[src/rtl/adsr_envelope_if.sv]
// Sample stream, gate and envelope controls between synth, ADSR and I2S2.
// Master drives the synth-side inputs; slave is the envelope block.
interface adsr_envelope_if #(
  parameter int SAMPLE_WIDTH = 32,
  parameter int LEVEL_WIDTH  = 16
);
  logic                    gate_in;
  logic                    sample_valid_in;
  logic [SAMPLE_WIDTH-1:0] sample_in;
  logic [LEVEL_WIDTH-1:0]  attack_rate_in;
  logic [LEVEL_WIDTH-1:0]  decay_rate_in;
  logic [LEVEL_WIDTH-1:0]  sustain_level_in;
  logic [LEVEL_WIDTH-1:0]  release_rate_in;
  logic [SAMPLE_WIDTH-1:0] sample_out;
  logic                    valid_out;
  logic [LEVEL_WIDTH-1:0]  level_out;
  logic [2:0]              state_out;
  logic                    active_out;

  modport master (
    output gate_in, sample_valid_in, sample_in,
    output attack_rate_in, decay_rate_in,
    output sustain_level_in, release_rate_in,
    input  sample_out, valid_out, level_out,
    input  state_out, active_out
  );

  modport slave (
    input  gate_in, sample_valid_in, sample_in,
    input  attack_rate_in, decay_rate_in,
    input  sustain_level_in, release_rate_in,
    output sample_out, valid_out, level_out,
    output state_out, active_out
  );
endinterface

[src/rtl/adsr_envelope.sv]
// ADSR amplitude envelope with a 2-cycle sample scaling pipeline.
// Define ADSR_RETRIGGER_EN to restart ATTACK from 0 on every gate rising edge.
module adsr_envelope #(
  parameter int SAMPLE_WIDTH = 32,
  parameter int LEVEL_WIDTH  = 16
) (
  input  logic clk_in,
  input  logic rst_n_in,
  adsr_envelope_if.slave bus
);

  localparam int LW = LEVEL_WIDTH;
  localparam int SW = SAMPLE_WIDTH;
  localparam int PW = SW + LW + 1;
  localparam logic [LW-1:0] LMAX = '1;

  typedef enum logic [2:0] {
    IDLE    = 3'd0,
    ATTACK  = 3'd1,
    DECAY   = 3'd2,
    SUSTAIN = 3'd3,
    RELEASE = 3'd4
  } state_t;

  state_t          state, state_nx;
  logic [LW-1:0]   level, level_nx;
  logic            tick, gate, retrig;
  logic [LW:0]     atk_sum, dec_diff, rel_diff;
  logic signed [PW-1:0] prod, p;
  logic            v1;
  logic [SW-1:0]   sample_q;
  logic            valid_q;

  assign tick = bus.sample_valid_in;
  assign gate = bus.gate_in;

`ifdef ADSR_RETRIGGER_EN
  logic gate_q, rise, rise_pend;

  assign rise = gate & ~gate_q;

  // A press between ticks is held until the next tick consumes it
  always_ff @(posedge clk_in or negedge rst_n_in) begin
    if (!rst_n_in) begin
      gate_q    <= 1'b0;
      rise_pend <= 1'b0;
    end else begin
      gate_q <= gate;
      if (tick)
        rise_pend <= 1'b0;
      else if (rise)
        rise_pend <= 1'b1;
    end
  end

  assign retrig = rise | rise_pend;
`else
  assign retrig = 1'b0;
`endif

  assign atk_sum  = {1'b0, level} + {1'b0, bus.attack_rate_in};
  assign dec_diff = {1'b0, level} - {1'b0, bus.decay_rate_in};
  assign rel_diff = {1'b0, level} - {1'b0, bus.release_rate_in};

  always_comb begin
    state_nx = state;
    level_nx = level;
    if (tick) begin
      if (retrig && state != IDLE) begin
        state_nx = (bus.attack_rate_in == LMAX) ? DECAY : ATTACK;
        level_nx = bus.attack_rate_in;
      end else begin
        unique case (state)
          IDLE: begin
            if (gate) state_nx = ATTACK;
          end
          ATTACK: begin
            if (!gate) begin
              state_nx = RELEASE;
            end else if (atk_sum[LW] || atk_sum[LW-1:0] == LMAX) begin
              state_nx = DECAY;
              level_nx = LMAX;
            end else begin
              level_nx = atk_sum[LW-1:0];
            end
          end
          DECAY: begin
            // Also covers a sustain at or above the current level
            if (!gate) begin
              state_nx = RELEASE;
            end else if (dec_diff[LW] ||
                         dec_diff[LW-1:0] <= bus.sustain_level_in) begin
              state_nx = SUSTAIN;
              level_nx = bus.sustain_level_in;
            end else begin
              level_nx = dec_diff[LW-1:0];
            end
          end
          SUSTAIN: begin
            if (!gate) state_nx = RELEASE;
            else       level_nx = bus.sustain_level_in;
          end
          RELEASE: begin
            if (gate) begin
              state_nx = ATTACK;
            end else if (rel_diff[LW] || rel_diff[LW-1:0] == '0) begin
              state_nx = IDLE;
              level_nx = '0;
            end else begin
              level_nx = rel_diff[LW-1:0];
            end
          end
          default: begin
            state_nx = IDLE;
            level_nx = '0;
          end
        endcase
      end
    end
  end

  assign prod = PW'($signed(bus.sample_in)) * PW'($signed({1'b0, level}));

  always_ff @(posedge clk_in or negedge rst_n_in) begin
    if (!rst_n_in) begin
      state    <= IDLE;
      level    <= '0;
      p        <= '0;
      v1       <= 1'b0;
      sample_q <= '0;
      valid_q  <= 1'b0;
    end else begin
      state   <= state_nx;
      level   <= level_nx;
      v1      <= tick;
      valid_q <= v1;
      if (tick) p <= prod;
      if (v1)   sample_q <= p[LW +: SW];
    end
  end

  assign bus.sample_out = sample_q;
  assign bus.valid_out  = valid_q;
  assign bus.level_out  = level;
  assign bus.state_out  = state;
  assign bus.active_out = (state != IDLE);

endmodule
[src/flat_wrapper.sv]
// flat-port wrapper written by rule: the top's interface ports become plain ports
module adsr_envelope_flat 
#(
  parameter int SAMPLE_WIDTH = 32,
  parameter int LEVEL_WIDTH  = 16
)
  (clk_in, rst_n_in, bus_gate_in, bus_sample_valid_in, bus_sample_in, bus_attack_rate_in, bus_decay_rate_in, bus_sustain_level_in, bus_release_rate_in, bus_sample_out, bus_valid_out, bus_level_out, bus_state_out, bus_active_out);
  adsr_envelope_if #(.SAMPLE_WIDTH(SAMPLE_WIDTH), .LEVEL_WIDTH(LEVEL_WIDTH)) bus_i ();
  input  logic clk_in;
  input  logic rst_n_in;
  input wire logic [$bits(bus_i.gate_in)-1:0] bus_gate_in;
  input wire logic [$bits(bus_i.sample_valid_in)-1:0] bus_sample_valid_in;
  input wire logic [$bits(bus_i.sample_in)-1:0] bus_sample_in;
  input wire logic [$bits(bus_i.attack_rate_in)-1:0] bus_attack_rate_in;
  input wire logic [$bits(bus_i.decay_rate_in)-1:0] bus_decay_rate_in;
  input wire logic [$bits(bus_i.sustain_level_in)-1:0] bus_sustain_level_in;
  input wire logic [$bits(bus_i.release_rate_in)-1:0] bus_release_rate_in;
  output wire logic [$bits(bus_i.sample_out)-1:0] bus_sample_out;
  output wire logic [$bits(bus_i.valid_out)-1:0] bus_valid_out;
  output wire logic [$bits(bus_i.level_out)-1:0] bus_level_out;
  output wire logic [$bits(bus_i.state_out)-1:0] bus_state_out;
  output wire logic [$bits(bus_i.active_out)-1:0] bus_active_out;
  assign bus_i.gate_in = bus_gate_in;
  assign bus_i.sample_valid_in = bus_sample_valid_in;
  assign bus_i.sample_in = bus_sample_in;
  assign bus_i.attack_rate_in = bus_attack_rate_in;
  assign bus_i.decay_rate_in = bus_decay_rate_in;
  assign bus_i.sustain_level_in = bus_sustain_level_in;
  assign bus_i.release_rate_in = bus_release_rate_in;
  assign bus_sample_out = bus_i.sample_out;
  assign bus_valid_out = bus_i.valid_out;
  assign bus_level_out = bus_i.level_out;
  assign bus_state_out = bus_i.state_out;
  assign bus_active_out = bus_i.active_out;
  adsr_envelope #(.SAMPLE_WIDTH(SAMPLE_WIDTH), .LEVEL_WIDTH(LEVEL_WIDTH)) u_core (.clk_in(clk_in), .rst_n_in(rst_n_in), .bus(bus_i));
endmodule
[config.mk]
export PLATFORM = asap7
export DESIGN_NAME = adsr_envelope_flat
export DESIGN_NICKNAME = d
export VERILOG_FILES = /design/src/rtl/adsr_envelope_if.sv /design/src/rtl/adsr_envelope.sv /design/src/flat_wrapper.sv
export SDC_FILE = /design/constraint.sdc
export NUM_CORES = 2
export LEC_CHECK = 0
export BUFFER_PORTS_ARGS = -buffer_cell BUFx2_ASAP7_75t_R
export CAP_MARGIN = 15
export CORE_MARGIN = 1.2
export CORE_UTILIZATION = 60
export CORNER = BC
export CTS_CLUSTER_SIZE = 25
export DETAILED_ROUTE_END_ITERATION = 7
export PLACE_DENSITY = 0.8
export RECOVER_POWER = 50
export SLEW_MARGIN = 20
export SYNTH_ARGS = -nofsm -noshare
export SYNTH_HDL_FRONTEND = slang
export SYNTH_SLANG_ARGS = --single-unit
[constraint.sdc]
# times in ps, capacitances in fF
create_clock -name clk_in -period 1770 [get_ports clk_in]
set_input_delay 177 -clock clk_in [delete_from_list [all_inputs] [get_ports clk_in]]
set_output_delay 177 -clock clk_in [all_outputs]
set_load 10 [all_outputs]
==> flow_metrics.env <==
export IMPL_outcome="complete, but fails checks"
export IMPL_failed_checks="capacitance limit, slew limit"
export IMPL_critPathTopFamily="adder cells"
export IMPL_dp_final_hpwl_um=6326
export IMPL_route_m3_wl_um=3949
export IMPL_wl_per_cell_um=2.158
export IMPL_finalClockSkew_ps=4.051
export IMPL_cp_max_fo=35
export IMPL_cts_setup_buffers=0
export IMPL_min_period_ps=853.1
export IMPL_grt_usage=0.1331
export IMPL_tns_ps=0
export IMPL_die_height_um=27.15
export IMPL_area_delta_synth_final_pct=2.935
export IMPL_first_iter_violations=743
export IMPL_coreArea_um2=606.3
export IMPL_final_cell_mix="INVx1 (957), AND2x2 (490), FAx1 (472), NAND2x1 (167), BUFx2 (155)"
export IMPL_setup_viol=0
export IMPL_post_cts_resized=0
export IMPL_ys_warn_count=1
export IMPL_dr_wl_m4_um=1419
export IMPL_reg2reg_to="u_core.p[43]"
export IMPL_regToRegSetupSlack_ps=917
export IMPL_seqCellArea_um2=32.22
export IMPL_synth_top_cell_area_share=0.2621
export IMPL_worstMarginPinSlew_ps=352.2
export IMPL_placementRows=91
export IMPL_finalHoldViolCount=0
export IMPL_path_class="flop to flop"
export IMPL_port_buffers=152
export IMPL_use_m4=0.05705
export IMPL_viasPerCell=7.187
export IMPL_clockBufferDepth=2
export IMPL_synth_area_um2=367.6
export IMPL_syn_avg_cell_area_um2=0.1083
export IMPL_drt_wl_total_um=7893
export IMPL_drc=0
export IMPL_post_route_period_util=0.4820
export IMPL_cp_slowest_stage_delay_ps=123
export IMPL_max_cap_viol_count=1
export IMPL_top_usage_layer="M2"
export IMPL_fp_dieArea_um2=737.2
export IMPL_synth_top_area_cell="FAx1"
export IMPL_layout_commonest_cell="INVx1"
export IMPL_fmax_mhz=1172
export IMPL_required_ps=1801
export IMPL_gr_usage_m3=0.2752
export IMPL_route_vias_total=26290
export IMPL_cts_sinks=85
export IMPL_path_buf_inv=2
export IMPL_arrival_ps=884
export IMPL_grt_setup_unrepaired="no"
export IMPL_gr_total_overflow=0
export IMPL_nNetsFinal=4043
export IMPL_hp_start="u_core.p[24]"
export IMPL_grt_pass1_wl_um=12770
export IMPL_io_pins=153
export IMPL_syn_inst=3393
export IMPL_worst_slack_ps=916.9
export IMPL_synth_yosys_seq_area_share=0.08766
export IMPL_synth_area_top_cells="FAx1 (26%), AND2x2 (12%), INVx1 (11%)"
export IMPL_slowest_stage="FAx1"
export IMPL_r2r_start="u_core.bus.level_out[4]"
export IMPL_globalplace_congestion=0.6048
export IMPL_antenna_cells=0
export IMPL_initial_core_util=0.6062
export IMPL_worstPathCellList="INVx1, AND2x2, FAx1, XNOR2x2, XNOR2x2, AND2x2, FAx1, OR2x2, AO211x2, OA21x2, INVx2, FAx1, OR5x1, MAJx2, AO21x2, AND4x2, OR5x1, AND3x2, OA211x2, AOI211x1"
export IMPL_crit_top_cell="FAx1"
export IMPL_drive_above_1_share=0.3645
export IMPL_fin_util=0.6240
export IMPL_multi_input_area_um2=280.1
export IMPL_hold_buffers=0
export IMPL_ys_async_sr_fraction=1.000
export IMPL_min_path_type="flop to flop"
export IMPL_htreeDepth=3
export IMPL_grt_max_degree=59
export IMPL_grtUsagem2=0.3035
export IMPL_min_path_cells=2
export IMPL_clk_latency_ps=47
export IMPL_drtAntennaViolNets=0
export IMPL_cp_start_kind="flop"
export IMPL_endpoint_kind="flop"
export IMPL_fillers=3325
export IMPL_cts_tree="built"
export IMPL_cts_inserted_buffers=9
export IMPL_final_max_slew_viol_count=58
export IMPL_cts_root_buf="BUFx8"
export IMPL_synthFlopType="DFFASRHQNx1"
export IMPL_slew_headroom=-0.1005
export IMPL_ys_ff_latch=85
export IMPL_die_x_um=27.15
export IMPL_min_to="u_core.bus.sample_out[8]"
export IMPL_path_clk_slew_ps=18
export IMPL_synth_distinct_cells=46
export IMPL_preCtsSetupSlack_ps=910.8
export IMPL_grt_pass1_vias=25200
export IMPL_firstDrtPassIters=6
export IMPL_reg2reg_depth=20
export IMPL_wl_m2_um=2422
[kinds of logic after synthesis]
group / Yosys count / share of synthesized area
other: 1 / 0.0001190
AND/OR/NAND/NOR: 993 / 0.2413
AO/OA/AOI/OAI: 387 / 0.1274
XOR/XNOR: 224 / 0.09777
buffers and inverters: 1137 / 0.1501
adder cells (fa/ha/maj): 566 / 0.2957
flip-flops: 85 / 0.08766
[sequential cells by signal, summed over array words and instances, names as in the netlist]
signal / flops
u_core.bus.sample_out: 32
u_core.v1: 1
u_core.p: 32
u_core.bus.state_out: 3
u_core.bus.valid_out: 1
u_core.bus.level_out: 16
[per-layer routing]
layer  vias to the layer above  part of all wire
M1                        9157                 -
M2                       14760              0.31
M3                        2228              0.50
M4                         144              0.18
M5                           0             0.013
M6                           0                 0
M7                           -                 0
[metrics by stage]
stage	area, um^2	hold WS, ps	std cells
2_1_floorplan	371.3	45.30	3477
3_3_place_gp	375.3	46.99	3642
3_5_place_dp	375.3	47.45	3642
4_1_cts	378.4	46.33	3658
5_1_grt	378.4	47.48	3658
6_report	378.4	47.64	3658
[synth_stat cells (3+ instances only)]
cell type and n:
AOI21x1 16, AOI22x1 6, AND4x1 37, INVx1 957, FAx1 472, AND3x1 89
AND5x1 10, DFFASRHQNx1 85, OR2x2 77, XOR2x2 74, OA21x2 133, AND2x2 490
AO21x1 68, BUFx3 4, AO22x1 10, OAI22x1 3, AO221x1 35, AO32x1 4
NOR3x1 5, OR4x1 11, MAJx2 94, AO31x2 5, OA22x2 9, AOI221x1 7
NAND3x1 3, AOI211x1 8, OA211x2 29, OAI21x1 29, NOR2x1 38, OR5x1 7
OA31x2 9, BUFx2 173, AO211x2 10, OR3x1 56, XNOR2x2 149, NAND2x1 167
[worst max-delay path by stage]
stage	start	endpoint	slack, ps	depth (start not counted)
after CTS	u_core.bus.level_out[4]	u_core.p[43]	927	20
after global placement	bus_sample_in[2]	u_core.p[43]	922	20
after global routing	u_core.bus.level_out[4]	u_core.p[43]	896	20
final	u_core.bus.level_out[4]	u_core.p[43]	917	20
after detailed placement	bus_sample_in[2]	u_core.p[43]	911	20
after floorplan	bus_sample_in[1]	u_core.p[43]	992	23
[worst reg2reg max path, stage by stage, from the launching register on]
cell and delay [ps]:
DFFASRHQNx1 81, INVx1 100, AND2x2 50, FAx1 124
XNOR2x2 43, XNOR2x2 25, AND2x2 18, FAx1 62
OR2x2 26, AO211x2 17, OA21x2 21, INVx2 11
FAx1 57, OR5x1 44, MAJx2 25, AO21x2 20
AND4x2 17, OR5x1 33, AND3x2 25, OA211x2 31
AOI211x1 11
[layout make-up]
type,instances,share of cell area
clock buffers,10,0.004354
clock inverters,6,0.003930
inverters,958,0.1108
multi-input cells,2170,0.7404
flip-flops and latches,85,0.08516
well taps,182,0.01403
tie cells,85,0.009826
repair buffers,162,0.03152
Power is left out: the tool's default activity adds up to more than one toggle a clock period on the data nets, which glitch-free logic cannot reach.
